[src/rtl/ft232h_pkg.sv]
// Shared types and constants for the FT232H 245 synchronous FIFO interface.
package ft232h_pkg;

    localparam int FT232H_DATA_W = 8;

    typedef enum logic [2:0] {
        IDLE,
        TX_WRITE,
        RX_OE,
        RX_READ,
        RX_DRAIN,
        TURN
    } ft232h_if_state_t;

endpackage

[src/rtl/ft232h_rx_skid.sv]
// Two-entry byte FIFO between the FT232H read strobe and the RX AXI-Stream output.
module ft232h_rx_skid
    import ft232h_pkg::*;
(
    input  logic                      clk,
    input  logic                      rst_n,
    input  logic                      push,
    input  logic [FT232H_DATA_W-1:0]  push_data,
    output logic [FT232H_DATA_W-1:0]  tdata,
    output logic                      tvalid,
    input  logic                      tready,
    output logic [1:0]                count,
    output logic                      full,
    output logic                      almost_full
);

    logic [FT232H_DATA_W-1:0] mem [2];
    logic                     wr_ptr;
    logic                     rd_ptr;
    logic                     pop;

    assign pop         = tvalid && tready;
    assign tvalid      = (count != 2'd0);
    assign full        = (count == 2'd2);
    assign almost_full = (count != 2'd0);
    assign tdata       = mem[rd_ptr];

    always_ff @(posedge clk or negedge rst_n) begin
        if (!rst_n) begin
            mem[0] <= '0;
            mem[1] <= '0;
            wr_ptr <= 1'b0;
            rd_ptr <= 1'b0;
            count  <= 2'd0;
        end else begin
            if (push) begin
                mem[wr_ptr] <= push_data;
                wr_ptr      <= ~wr_ptr;
            end
            if (pop) begin
                rd_ptr <= ~rd_ptr;
            end
            count <= count + {1'b0, push} - {1'b0, pop};
        end
    end

    // The read throttle upstream must never let a byte arrive with both slots occupied.
    assert property (@(posedge clk) disable iff (!rst_n) !(push && full && !pop));

endmodule

[src/rtl/ft232h_sync_fifo_if.sv]
// FT232H 245 synchronous FIFO master: AXIS TX bytes become device writes, device reads become AXIS RX bytes.
module ft232h_sync_fifo_if
    import ft232h_pkg::*;
#(
    parameter int TX_BURST_MAX = 64,
    parameter bit RX_PRIORITY  = 1'b1
) (
    input  logic                      clk,
    input  logic                      rst_n,
    input  logic                      rxf_n,
    input  logic                      txe_n,
    input  logic [FT232H_DATA_W-1:0]  data_in,
    output logic [FT232H_DATA_W-1:0]  data_out,
    output logic                      data_oe,
    output logic                      rd_n,
    output logic                      wr_n,
    output logic                      oe_n,
    output logic                      siwu_n,
    input  logic [FT232H_DATA_W-1:0]  tx_tdata,
    input  logic                      tx_tvalid,
    output logic                      tx_tready,
    output logic [FT232H_DATA_W-1:0]  rx_tdata,
    output logic                      rx_tvalid,
    input  logic                      rx_tready
);

    ft232h_if_state_t         state, state_d;
    logic                     hold_valid, hold_valid_d;
    logic [FT232H_DATA_W-1:0] hold_data;
    logic [7:0]               burst_cnt, burst_d;
    logic                     rd_n_d, wr_n_d, oe_n_d, data_oe_d;
    logic                     wr_fire, rd_fire, tx_beat, rx_pop;
    logic                     rx_req, tx_req;
    logic [1:0]               fifo_count, count_d;
    logic                     fifo_full, fifo_almost_full;

    assign wr_fire      = !wr_n && !txe_n;
    assign rd_fire      = !oe_n && !rd_n && !rxf_n;
    assign tx_tready    = rst_n && (state == IDLE || state == TX_WRITE) && (!hold_valid || wr_fire);
    assign tx_beat      = tx_tvalid && tx_tready;
    assign hold_valid_d = (hold_valid && !wr_fire) || tx_beat;
    assign rx_pop       = rx_tvalid && rx_tready;
    assign count_d      = fifo_count + {1'b0, rd_fire} - {1'b0, rx_pop};
    assign rx_req       = !rxf_n && !fifo_full;
    assign tx_req       = (hold_valid || tx_tvalid) && !txe_n;
    assign data_out     = hold_data;
    assign siwu_n       = 1'b1;

    ft232h_rx_skid u_rx_skid (
        .clk         (clk),
        .rst_n       (rst_n),
        .push        (rd_fire),
        .push_data   (data_in),
        .tdata       (rx_tdata),
        .tvalid      (rx_tvalid),
        .tready      (rx_tready),
        .count       (fifo_count),
        .full        (fifo_full),
        .almost_full (fifo_almost_full)
    );

    // Because rd_n is registered, reading continues only while the FIFO will be empty after this edge.
    always_comb begin
        state_d   = state;
        burst_d   = burst_cnt;
        rd_n_d    = 1'b1;
        oe_n_d    = oe_n;
        data_oe_d = data_oe;
        case (state)
            IDLE: begin
                burst_d = 8'd0;
                if (rx_req && (RX_PRIORITY || !tx_req)) begin
                    state_d   = RX_OE;
                    oe_n_d    = 1'b0;
                    data_oe_d = 1'b0;
                end else if (tx_req) begin
                    state_d   = TX_WRITE;
                    data_oe_d = 1'b1;
                end
            end
            TX_WRITE: begin
                burst_d = burst_cnt + {7'd0, wr_fire};
                if (!hold_valid_d || txe_n || burst_d == 8'(TX_BURST_MAX)) begin
                    state_d = IDLE;
                end
            end
            RX_OE: begin
                if (!rxf_n && !fifo_almost_full) begin
                    state_d = RX_READ;
                    rd_n_d  = 1'b0;
                end else begin
                    state_d = RX_DRAIN;
                end
            end
            RX_READ: begin
                if (rxf_n || count_d != 2'd0) begin
                    state_d = RX_DRAIN;
                end else begin
                    rd_n_d = 1'b0;
                end
            end
            RX_DRAIN: begin
                state_d = TURN;
                oe_n_d  = 1'b1;
            end
            TURN: begin
                state_d = IDLE;
            end
            default: begin
                state_d = IDLE;
            end
        endcase
        wr_n_d = !(state_d == TX_WRITE && hold_valid_d);
    end

    // A byte that met txe_n high stays in hold_data and is resent on the next TX_WRITE entry.
    always_ff @(posedge clk or negedge rst_n) begin
        if (!rst_n) begin
            state      <= IDLE;
            hold_valid <= 1'b0;
            hold_data  <= '0;
            burst_cnt  <= 8'd0;
            rd_n       <= 1'b1;
            wr_n       <= 1'b1;
            oe_n       <= 1'b1;
            data_oe    <= 1'b0;
        end else begin
            state      <= state_d;
            hold_valid <= hold_valid_d;
            if (tx_beat) begin
                hold_data <= tx_tdata;
            end
            burst_cnt  <= burst_d;
            rd_n       <= rd_n_d;
            wr_n       <= wr_n_d;
            oe_n       <= oe_n_d;
            data_oe    <= data_oe_d;
        end
    end

endmodule
[config.mk]
export PLATFORM = asap7
export DESIGN_NAME = ft232h_sync_fifo_if
export DESIGN_NICKNAME = d
export VERILOG_FILES = /design/src/rtl/ft232h_pkg.sv /design/src/rtl/ft232h_rx_skid.sv /design/src/rtl/ft232h_sync_fifo_if.sv
export SDC_FILE = /design/constraint.sdc
export NUM_CORES = 1
export LEC_CHECK = 0
export ABC_AREA = 1
export BUFFER_PORTS_ARGS = -buffer_cell BUFx2_ASAP7_75t_R
export CORE_MARGIN = 1
export CORE_UTILIZATION = 51
export CORNER = BC
export CTS_BUF_LIST = BUFx4_ASAP7_75t_R
export DETAILED_ROUTE_END_ITERATION = 8
export PLACE_DENSITY = 0.74
export REMOVE_ABC_BUFFERS = 1
export SLEW_MARGIN = 20
export SYNTH_ARGS = -nofsm -noshare
export SYNTH_HDL_FRONTEND = slang
export SYNTH_SLANG_ARGS = --single-unit
[constraint.sdc]
# times in ps, capacitances in fF
create_clock -name clk -period 190 [get_ports clk]
set_clock_uncertainty 20 [all_clocks]
set_input_delay 28.5 -clock clk [delete_from_list [all_inputs] [get_ports clk]]
set_output_delay 28.5 -clock clk [all_outputs]
set_load 5 [all_outputs]
* Yosys cells after proc, flatten, opt, wreduce, memory -nomap -nowiden *
Cells that the tools add are included.

word-level totals
  register bits = 44
  bits in latches = 0
  bits in writable memories = 0
  ROM bits = 0
  input port bits = 22
  logic and storage cells = 90
  memories kept = 0

cells by class
  add/sub/neg operators = 3
  $mul = 0
  div/mod/pow operators = 0
  magnitude comparators = 3
  equal/unequal tests = 8
  shift-type cells = 0
  multiplexer cells = 20
  bitwise gates (word level) = 4
  reductions and logical operators = 39

operators with widths
  cell                number
  $mux 8              4
  $bwmux 16           1
  $pmux 8 s2          1
  $mux 3              5
  $pmux 3 s5          1
  $logic_and 1x1->1   13
  $logic_not 1->1     11
  $reduce_bool 2->1   5
  $add 8x1->8         1
  $demux 8 s1         1
  $eq 8x7->1 const B  1
  $logic_or 1x1->1    7
  $eq 3x1->1 const B  2
  $eq 3x2->1 const B  2
  $mux 1              5
  $ge 2x2->1 const B  2
  $not 1->2           2
  $pmux 1 s2          2
  $reduce_and 2->1    2
  $eq 3x3->1 const B  1
  $logic_not 3->1     1
  $add 2x1->2         1
  $eq 2x2->1 const B  1
  $lt 2x1->1 const B  1
  other kinds (3)     4

* Longest topological paths before layout *
Gate-level depths: netlist of run 1.

  depth after elaboration = 14
  gate-level depth with buffers = 10
  mapped depth without buffers = 10

* Hierarchy *
A second synthesis of run 1 with hierarchy kept.

unflattened totals
  cell total of the unflattened synthesis = 253
  area total of the unflattened synthesis = 36.304 um^2

modules (own cells, without submodules)
  module               times used  cells an instance  area an instance (um^2)
  ft232h_sync_fifo_if  1           159                21.433
  ft232h_rx_skid       1           94                 14.872

* Worst setup path after synthesis of run 1 *
No wires, ideal clock.

  path kind = reg2reg
  from = register wr_n
  to = register state[0]
  arrival = 195.1 ps
  data required time = 154.8 ps
  slack = -40.3 ps
  stages on the path, launching flop included = 10
  buffers on the path = 0
  clock period less this slack = 230.3 ps
  cells stage by stage = DFFASRHQNx1 -> INVx3 -> NOR3x2 -> NAND3x2 -> NOR2x1 -> NAND2x1 -> XOR2x2 -> NOR2x1 -> AND2x2 -> OAI21x1

on the way
  word-level cells in the longest chain between the ends = 11

RTL lines
  element                                              line                        RTL
  start, declared                                      ft232h_sync_fifo_if.sv:16   output logic wr_n,
  start signal, assigned                               ft232h_sync_fifo_if.sv:135  wr_n <= wr_n_d;
  $logic_not 1->1 *                                    ft232h_sync_fifo_if.sv:37   assign wr_fire = !wr_n && !txe_n;
  $logic_and 1x1->1 *                                  ft232h_sync_fifo_if.sv:37
  branches (longest 6 deep; another with $add 8x1->8)  n/a
  $logic_or 1x1->1 *                                   ft232h_sync_fifo_if.sv:83   if (!hold_valid_d || txe_n || burst_d == 8'(TX_BURST_MAX)) begin
  $mux 3 *                                             ft232h_sync_fifo_if.sv:83
  $pmux 3 s5 *                                         ft232h_sync_fifo_if.sv:69   case (state)
  named net state_d[0]                                 ft232h_sync_fifo_if.sv:27   ft232h_if_state_t state, state_d;
  end signal, assigned                                 ft232h_sync_fifo_if.sv:128  state <= state_d;
  end, declared                                        ft232h_sync_fifo_if.sv:27

Mark *: on every way through the listed nets, which the timed path passes.
A chain may end at the register's enable or synchronous reset.

* Worst setup path in the final report of run 1 *
Same ends and word-level chain as after synthesis.

==> results of run 1 <==
==> per-stage QoR <==
stage | setup TNS (ps) | utilization, %
CTS | -377.8 | 73.44
floorplan | -297.8 | -
detailed placement | -184.4 | 66.03
global route | -517.2 | 74.28
finish | -406.6 | 74.28
global placement | -150.8 | 66.03
==> path summary, 6_finish.rpt <==
check | slack (ps) | endpoint | cells past startpoint | from
hold / removal | 2 | u_rx_skid.mem[5]$_DFFE_PN0P_ | 4 | data_in[5]
min in group asynchronous | 3 | u_rx_skid.count[0]$_DFF_PN0_ | 3 | rst_n
hold reg to reg | 25 | burst_cnt[4]$_DFFE_PN0P_ | 1 | burst_cnt[4]$_DFFE_PN0P_
max in group asynchronous | 93 | wr_n$_DFF_PN1_ | 3 | rst_n
setup / recovery | -35 | state[0]$_DFF_PN0_ | 10 | wr_n$_DFF_PN1_
setup reg to reg | -35 | state[0]$_DFF_PN0_ | 10 | wr_n$_DFF_PN1_
==> power by group <==
part           internal, mW  switching, mW
sequential            0.521         0.0910
combinational         0.570          0.640
clock                0.0713          0.120
total                  1.16          0.851
==> flip-flops by register name, indices dropped and copies added (netlist names) <==
name              flops
burst_cnt             8
data_oe               1
data_out              8
hold_valid            1
oe_n                  1
rd_n                  1
state                 3
u_rx_skid.count       2
u_rx_skid.mem        16
u_rx_skid.rd_ptr      1
u_rx_skid.wr_ptr      1
wr_n                  1
==> worst max-delay path, delay by kind of cell, from the launching register on <==
kind / cells / cell delay (ps)
AND/OR/NAND/NOR: 6 / 86
flip-flops: 1 / 45
XOR/XNOR: 1 / 28
buffers and inverters: 2 / 25
AO/OA/AOI/OAI: 1 / 8
==> layer usage <==
| layer | track usage [%] | share of wire [%] | up-vias |
|---|---|---|---|
| M6 | 0 | 0 | 0 |
| M4 | 2.208 | 8.4 | 37 |
| M3 | 16.89 | 52 | 137 |
| M1 | - | - | 1043 |
| M7 | 0 | 0 | - |
| M5 | 3.583 | 5.7 | 0 |
| M2 | 16.84 | 34 | 1426 |
==> timing repair <==
| action | 4_1_cts | 5_1_grt |
|---|---|---|
| gates resized for setup | 27 | 11 |
| gates cloned | 1 | 0 |
| endpoints found under the hold margin | 68 | 0 |
| endpoints found under the setup margin | 26 | 30 |
| pin swaps | 8 | 2 |
| hold buffers | 37 | 0 |
| setup buffers | 7 | 3 |
==> placed cells by master, fill, tap and decap left out, drive strengths merged <==
cell       synthesis  routed
BUF                8     127
INV               43      46
TIEHI              1      45
DFFASRHQN         44      44
AO21              26      26
NAND2             26      26
AND3              22      22
NOR2              20      20
XOR2               9       9
OA21               9       9
OAI21              7       7
AOI21              5       5
AO22               4       4
NAND3              4       4
XNOR2              3       3
AND2               2       2
OAI22              2       2
AO32               2       2
OR3                1       1
NOR3               1       1
OA211              1       1
==> area by class of cell <==
class                   instances  share of cell area [%]
repair buffers                122                   20.70
inverters                      43                   4.015
clock inverters                 3                  0.4429
tie cells                      45                   3.986
clock buffers                   5                   1.033
well taps                      60                   3.543
flip-flops and latches         44                   33.78
multi-input cells             144                   32.51
==> kinds of logic (layout without fill, tap and decap cells) <==
family,count (synthesis),in the layout,synth area share (%)
simple gates,76,76,22.23
compound gates,56,56,16.62
buf+inv,51,173,7.576
flops,44,44,47.89
xor+xnor,12,12,5.567
other cells,1,45,0.1256
==> flow_summary.yaml, run 1 <==
sta:
  relSlewSlack_pct: 67.00
  maxSlewViolCount: 0
  finalSetupViolCount: 19
  rsz0062_at_grt: "yes"
  fmax_ghz: 4.454
  whs_ps: 2.440
  fin_crit_ps: 224.5
  worst_slew_pin_slew_ps: 105.6
  finalCritPeriodShare_pct: 118.2
  worst_slack_ps: -34.51
  hold_viol: 0
layout:
  n_antenna_cell: 0
  fillCellCount: 352
  area.growth.synth_to_final_pct: 41.77
  final_area_um2: 49.38
  ff_latch_area_um2: 16.68
  drive_gt1_share_pct: 43.60
  multi_input_area_um2: 16.05
  num-nets-final: 427
  instances_no_fill: 466
place:
  place_hpwl_um: 464
  pre_cts_slack_ps: -28.34
  numPortBuffers: 43
  gp_congestion: 0.5055
  placed_area_um2: 43.90
  dpl.cell_count: 411
critical_path:
  path_max_fanout: 3
  critical_path_arrival_ps: 236
  critPathCaptureType: "flip-flop"
  cp-start-kind: "flip-flop"
  path_class: "flip-flop to flip-flop"
  cp_slowest_cell: "DFFASRHQNx1"
  cp_common_cell: "NOR2x1"
  cpPeakStageDelay_ps: 45
  cp.required_ps: 202
  crit_chain: "BUFx3 > INVx3 > NOR3x2 > NAND3x2 > NOR2x1 > NAND2x1 > XOR2x2 > NOR2x1 > AND2x2 > OAI21x1"
floorplan:
  rows: 30
  dieArea_um2: 105.4
  die_h_um: 10.26
  num_io_pins: 45
  coreArea_um2: 66.48
  die_w_um: 10.26
  start_util_pct: 52.39
synthesis:
  yosysWarningCount: 1
  yosys-top-cells-area: "DFFASRHQNx1, AO21x1, AND3x1"
  async_reset_ff_share_pct: 100.0
  synth_flop_cell: "DFFASRHQNx1"
  netlist_area_um2: 34.83
  ys_ff_latch: 44
  netlist-cell-type-count: 30
  ys_seq_area_share_pct: 47.89
  synth_commonest_cells: "DFFASRHQNx1, INVx1, AO21x1"
  yosys.area.top_type: "DFFASRHQNx1"
  synth_top_area_share_pct: 47.89
  synthCells: 240
  syn_avg_cell_area_um2: 0.1451
  yosysMostFrequentCell: "DFFASRHQNx1"
clock_tree:
  cts_buffer_depth: 2
  clock_sinks: 44
  root_buffer: "BUFx4"
  clk_latency_ps: 43
  cts_tree: "built"
  ctsHtreeMaxLevel: 2
  cts.reportedPaths.clkPinSlew_ps: 20
  cts_made_buffers: 5
routing:
  routedWlPerCell_um: 1.427
  routed_wl_um: 665
  drc_errors: 0
  m2_length_um: 224
  drt_iter0_markers: 15
  dr_wl_m4_um: 56
  vias_per_cell: 5.672
  m3_length_um: 345
  vias: 2643
  ant_nets: 0
  detail_route.first_pass.iterations: 4
power:
  power.density_mw_per_mm2: 40770
  p_leak_nw: 26.69
  total_power_mw: 2.014
  irDropWorstVdd_mv: 10.14
run_status:
  violations: "negative setup slack"
  outcome: "complete, but fails checks"
global_route:
  grt_pass1_wl_um: 1132
  grt_max_degree: 45
  grt_pass1_vias: 2628
  grt-ovfl-total: 0
  gr-usage-all-layers_pct: 8.096
worst_hold_path:
  hold_class: "input pin to flip-flop"
flow_run:
  cap_violations: 0
Power figures use the tool's default switching activity.
==> inputs of run 2 (changes only) <==
==> constraint.sdc (replaced) <==
# times in ps, capacitances in fF
create_clock -name clk -period 190 [get_ports clk]
set_clock_uncertainty 20 [all_clocks]
set_input_delay 28.5 -clock clk [delete_from_list [all_inputs] [get_ports clk]]
set_output_delay 28.5 -clock clk [all_outputs]
set_load 10 [all_outputs]
==> run 2 against run 1 <==
Effect of this change: non-clock buffer count grew 3; sequential share of layout area is 0.47 points lower; critical path type unchanged; final cell count rose by 0.64%; flip-flop and latch count is the same; highest routed layer unchanged; largest cell class unchanged; via count up 2.6%; clock power is essentially flat; global-route usage about the same; power increased by 14%; combinational power rose by 22%; the run still ends with negative setup slack unresolved.
==> flow_summary.yaml, run 2 (synthesized netlist as in run 1, its figures left out) <==
critical_path:
  cp.required_ps: 201
  critical_path_arrival_ps: 236
  path_max_fanout: 3
  r2r_start: "wr_n$_DFF_PN1_"
  cp-start-kind: "flip-flop"
  critPathLaunch: "wr_n$_DFF_PN1_"
  critPathCaptureType: "flip-flop"
  rr_worst_depth: 10
  rrSetupSlack_ps: -35
  path_class: "flip-flop to flip-flop"
place:
  dpl.cell_count: 411
  place_hpwl_um: 458.8
  numPortBuffers: 43
  placed_area_um2: 43.96
  gp_congestion: 0.5207
  pre_cts_slack_ps: -37.40
clock_tree:
  root_buffer: "BUFx4"
  cts_made_buffers: 5
  ctsHtreeMaxLevel: 2
  cts.reportedPaths.clkPinSlew_ps: 20
  clk_latency_ps: 43
  clock_sinks: 44
  cts_tree: "built"
  cts_buffer_depth: 2
layout:
  final_area_um2: 50.08
  instances_no_fill: 469
  drive_gt1_share_pct: 43.77
  fillCellCount: 352
  area.growth.synth_to_final_pct: 43.78
  top_register: "u_rx_skid.mem"
  layout_commonest_cell: "BUFx2"
  num-nets-final: 430
  n_antenna_cell: 0
  largest_reg_flops: 16
  final_cell_mix: "BUFx2, TIEHIx1, DFFASRHQNx1"
floorplan:
  die_h_um: 10.26
  num_io_pins: 45
  rows: 30
  die_w_um: 10.26
  start_util_pct: 52.39
  coreArea_um2: 66.48
  dieArea_um2: 105.4
worst_hold_path:
  hold_path_startpoint: "data_in[5]"
  hold_class: "input pin to flip-flop"
  holdPathStages: 4
routing:
  dr_wl_m4_um: 44
  vias: 2711
  drt_iter0_markers: 42
  routed_wl_um: 679
  ant_nets: 0
  drc_errors: 0
  m3_length_um: 357
  vias_per_cell: 5.780
  m2_length_um: 247
  routedWlPerCell_um: 1.448
  detail_route.first_pass.iterations: 4
power:
  irDropWorstVdd_mv: 12.25
  p_seq_share_pct: 26.7
  p_sw_share_pct: 45.91
  clkPwrFrac_pct: 8.5
  p_comb_share_pct: 64.8
  power.density_mw_per_mm2: 45650
  internal-power_mw: 1.237
  p_sw_mw: 1.050
  p_leak_nw: 27.31
sta:
  hold_viol: 0
  finalSetupViolCount: 20
  maxSlewViolCount: 0
  relSlewSlack_pct: 67.04
  worst_slack_ps: -34.83
  worst_slew_pin_slew_ps: 105.5
  fin_crit_ps: 224.8
  rsz0062_at_grt: "yes"
  fmax_ghz: 4.448
  finalCritPeriodShare_pct: 118.3
global_route:
  grt_pass1_vias: 2617
  gr-usage-all-layers_pct: 8.084
  grt_pass1_wl_um: 1136
  grt_max_degree: 45
  grt-ovfl-total: 0
run_status:
  violations: "negative setup slack"
  outcome: "complete, but fails checks"
flow_run:
  cap_violations: 0
run 2: changes by cell type in the layout (fill, tap and decap cells not counted), sizes merged:
cell,delta
BUF,+4
INV,-1
run 2: routing by layer:
| layer | share of wire, % | vias up | GRT usage, % |
|---|---|---|---|
| M7 | 0 | - | 0 |
| M6 | 0 | 0 | 0 |
| M5 | 4.4 | 0 | 3.310 |
| M4 | 6.5 | 33 | 1.796 |
| M3 | 53 | 134 | 17.27 |
| M2 | 36 | 1495 | 16.96 |
| M1 | - | 1049 | - |
run 2: worst paths after layout:
path | end
setup / recovery | state[0]$_DFF_PN0_
hold / removal | u_rx_skid.mem[5]$_DFFE_PN0P_
setup reg to reg | state[0]$_DFF_PN0_
hold reg to reg | burst_cnt[4]$_DFFE_PN0P_
max in group asynchronous | wr_n$_DFF_PN1_
min in group asynchronous | u_rx_skid.count[0]$_DFF_PN0_
run 2: critical path, stage by stage (launching register included):
cell and delay, ps:
DFFASRHQNx1 45, BUFx3 18, INVx3 7, NOR3x2 13
NAND3x2 15, NOR2x1 14, NAND2x1 15, XOR2x2 28
NOR2x1 10, AND2x2 18, OAI21x1 8
run 2: area by class of cell:
type	count	area (um2)	share of cell area, %
inverters	43	1.983	3.959
well taps	60	1.750	3.493
multi-input cells	144	15.99	31.94
tie cells	45	1.968	3.930
clock buffers	6	0.6124	1.223
repair buffers	125	10.96	21.89
clock inverters	2	0.1312	0.2620
flip-flops and latches	44	16.68	33.30
run 2: metrics by stage:
step | utilization [%] | power (mW) | hold slack, ps | setup TNS [ps]
2_1_floorplan | - | 1.567 | -17.29 | -535.4
3_3_place_gp | 66.12 | 1.875 | 24.38 | -223.9
3_5_place_dp | 66.12 | 1.885 | 25.00 | -256.2
4_1_cts | 74.23 | 2.254 | 0.01804 | -368.6
5_1_grt | 75.33 | 2.352 | 1.578 | -521.8
6_report | 75.33 | 2.286 | 2.316 | -420.5
run 2: what timing repair did:
action | 4_1_cts | 5_1_grt
pin swaps | 8 | 4
endpoints found under the hold margin | 64 | 1
setup buffers | 7 | 5
endpoints found under the setup margin | 26 | 28
resized for setup | 40 | 8
gates cloned | 1 | 0
hold buffers | 37 | 1
run 2: power by group through the flow:
stage / clock network, mW / registers, mW / logic [mW]
floorplan: 0 / 0.647 / 0.921
global placement: 0 / 0.612 / 1.26
detailed placement: 0 / 0.613 / 1.27
CTS: 0.196 / 0.606 / 1.45
global route: 0.206 / 0.618 / 1.53
finish: 0.194 / 0.611 / 1.48
==> inputs of run 3 (changes only) <==
--- a/config.mk
+++ b/config.mk
@@ -12,7 +12,7 @@
 export CORNER = BC
 export CTS_BUF_LIST = BUFx4_ASAP7_75t_R
 export DETAILED_ROUTE_END_ITERATION = 8
-export PLACE_DENSITY = 0.74
+export PLACE_DENSITY = 0.72
 export REMOVE_ABC_BUFFERS = 1
 export SLEW_MARGIN = 20
 export SYNTH_ARGS = -nofsm -noshare
==> constraint.sdc (replaced) <==
# times in ps, capacitances in fF
create_clock -name clk -period 210 [get_ports clk]
set_clock_uncertainty 20 [all_clocks]
set_input_delay 31.5 -clock clk [delete_from_list [all_inputs] [get_ports clk]]
set_output_delay 31.5 -clock clk [all_outputs]
set_load 10 [all_outputs]
==> run 3 against run 2 <==
Effect of this change: the run still ends with negative setup slack unresolved; critical endpoint unchanged; sequential share of layout area increased by 2.0 points; power decreased by 14%; utilization down 4.2 points; combinational power fell by 16%; non-clock buffer count shrank 23; clock power shrank 15%; largest cell class unchanged; design area shrank 5.6%; first-iteration DRC count increased by 19%; worst hold slack lost 0.60 ps.
==> flow_summary.yaml, run 3 (synthesized netlist as in run 1, its figures left out) <==
critical_path:
  r2r_start: "wr_n$_DFF_PN1_"
  critical_path_arrival_ps: 234
  path_class: "flip-flop to flip-flop"
  cp-start-kind: "flip-flop"
  rr_endpoint: "state[0]$_DFF_PN0_"
  rr_worst_depth: 10
  cpPeakStageDelay_ps: 45
  cp_slowest_cell: "DFFASRHQNx1"
  critPathCaptureType: "flip-flop"
  rrSetupSlack_ps: -14
  crit_chain: "BUFx3 > INVx3 > NOR3x2 > NAND3x2 > NOR2x1 > NAND2x1 > NOR2x1 > XOR2x2 > AND2x2 > OAI21x1"
  crit_buf_inv: 2
  path_max_fanout: 3
  path_delay_family: "simple AND/OR/NAND/NOR gates"
  cp.required_ps: 221
  cp_common_cell: "NOR2x1"
sta:
  rsz0062_at_grt: "yes"
  finalSetupViolCount: 11
  hold_viol: 0
  finalCritPeriodShare_pct: 106.5
  worst_slack_ps: -13.58
  fin_crit_ps: 223.6
  worst_slew_pin_slew_ps: 113.7
  maxSlewViolCount: 0
  relSlewSlack_pct: 64.48
  fmax_ghz: 4.473
layout:
  n_antenna_cell: 0
  instances_no_fill: 446
  area.growth.synth_to_final_pct: 35.75
  layout_commonest_cell: "BUFx2"
  num-nets-final: 407
  final_cell_mix: "BUFx2, TIEHIx1, DFFASRHQNx1"
  drive_gt1_share_pct: 38.60
  largest_reg_flops: 16
  top_register: "u_rx_skid.mem"
  fin_util_pct: 71.12
clock_tree:
  cts_tree: "built"
  clk_latency_ps: 42
  ctsHtreeMaxLevel: 2
  root_buffer: "BUFx4"
  cts_buffer_depth: 2
  clock_sinks: 44
  cts_made_buffers: 5
  cts.reportedPaths.clkPinSlew_ps: 19
power:
  power.density_mw_per_mm2: 41370
  p_leak_nw: 24.73
  total_power_mw: 1.956
  irDropWorstVdd_mv: 9.950
place:
  numPortBuffers: 43
  place_hpwl_um: 468.4
  dpl.cell_count: 402
  gp_congestion: 0.5170
floorplan:
  dieArea_um2: 105.4
  die_w_um: 10.26
  rows: 30
  coreArea_um2: 66.48
  die_h_um: 10.26
  num_io_pins: 45
  start_util_pct: 52.39
global_route:
  grt-ovfl-total: 0
  grt_max_degree: 45
  gr-usage-all-layers_pct: 7.822
  grt_pass1_vias: 2506
  grt_pass1_wl_um: 1098
routing:
  ant_nets: 0
  routed_wl_um: 648
  drc_errors: 0
  routedWlPerCell_um: 1.453
  drt_iter0_markers: 50
  vias_per_cell: 5.785
  vias: 2580
  detail_route.first_pass.iterations: 3
worst_hold_path:
  hold_class: "input pin to async pin"
run_status:
  outcome: "complete, but fails checks"
  violations: "negative setup slack"
flow_run:
  cap_violations: 0
## run 3: changes by cell type in the layout (fill, tap and decap cells not counted), moves of 2 or more
cell | before | now
NOR2x2 | 7 | 1
BUFx2 | 70 | 60
BUFx6f | 15 | 10
NOR2x1 | 13 | 19
INVx2 | 2 | 4
BUFx3 | 39 | 32
## run 3: worst max path at each step
stage	startpoint	end	slack, ps	cells past startpoint
after global routing	wr_n$_DFF_PN1_	state[0]$_DFF_PN0_	-19	10
final	wr_n$_DFF_PN1_	state[0]$_DFF_PN0_	-14	10
after CTS	wr_n$_DFF_PN1_	state[0]$_DFF_PN0_	-13	10
after global placement	wr_n$_DFF_PN1_	state[0]$_DFF_PN0_	-3	9
after floorplan	wr_n$_DFF_PN1_	wr_n$_DFF_PN1_	-41	7
after detailed placement	wr_n$_DFF_PN1_	state[0]$_DFF_PN0_	-7	9
## run 3: routing by layer
metal | part of all wire, % | wire (um) | GRT usage, % | up-vias
M1 | - | - | - | 1003
M2 | 37 | 237 | 16.78 | 1402
M3 | 50 | 326 | 16.11 | 143
M4 | 8.5 | 55 | 2.021 | 32
M5 | 4.6 | 30 | 3.271 | 0
M6 | 0 | 0 | 0 | 0
M7 | 0 | 0 | 0 | -
## run 3: layout make-up
cell class,instances,area [um2]
tie,45,1.968
clock inverter,3,0.1750
multi-input combinational,144,15.59
clock buffer,5,0.5103
timing repair buffer,102,8.631
fill,356,19.20
tap,60,1.750
sequential,44,16.68
inverter,43,1.983
## run 3: repair_timing
| action | 4_1_cts | 5_1_grt |
|---|---|---|
| hold endpoints to repair | 31 | 0 |
| pin swaps | 4 | 0 |
| setup endpoints to repair | 13 | 16 |
| hold buffers | 27 | 0 |
| setup buffers | 4 | 5 |
| resized for setup | 26 | 4 |
## run 3: report_power, final
part	leakage, nW	total [mW]	internal [mW]	switching [mW]
registers	4.99	0.540	0.472	0.0685
logic	19.3	1.25	0.505	0.745
clock network	0.478	0.165	0.0620	0.103
total	24.7	1.96	1.04	0.917
## run 3: worst reg2reg max path, stage by stage, from the launching register on
cell,delay [ps]
DFFASRHQNx1,45
BUFx3,18
INVx3,7
NOR3x2,14
NAND3x2,16
NOR2x1,14
NAND2x1,15
NOR2x1,13
XOR2x2,26
AND2x2,17
OAI21x1,8
## run 3: metrics by stage
step                      setup WS [ps]  cell area, um2  hold slack (ps)  TNS, ps
after global routing             -19.44           47.28           0.6616   -142.1
after CTS                        -12.62           46.76            1.038   -54.29
after detailed placement         -6.555           43.05            25.06   -15.25
after floorplan                  -40.90           36.10           -14.29   -222.1
after global placement           -3.028           43.05            24.15   -3.730
final                            -13.58           47.28            1.718   -69.01
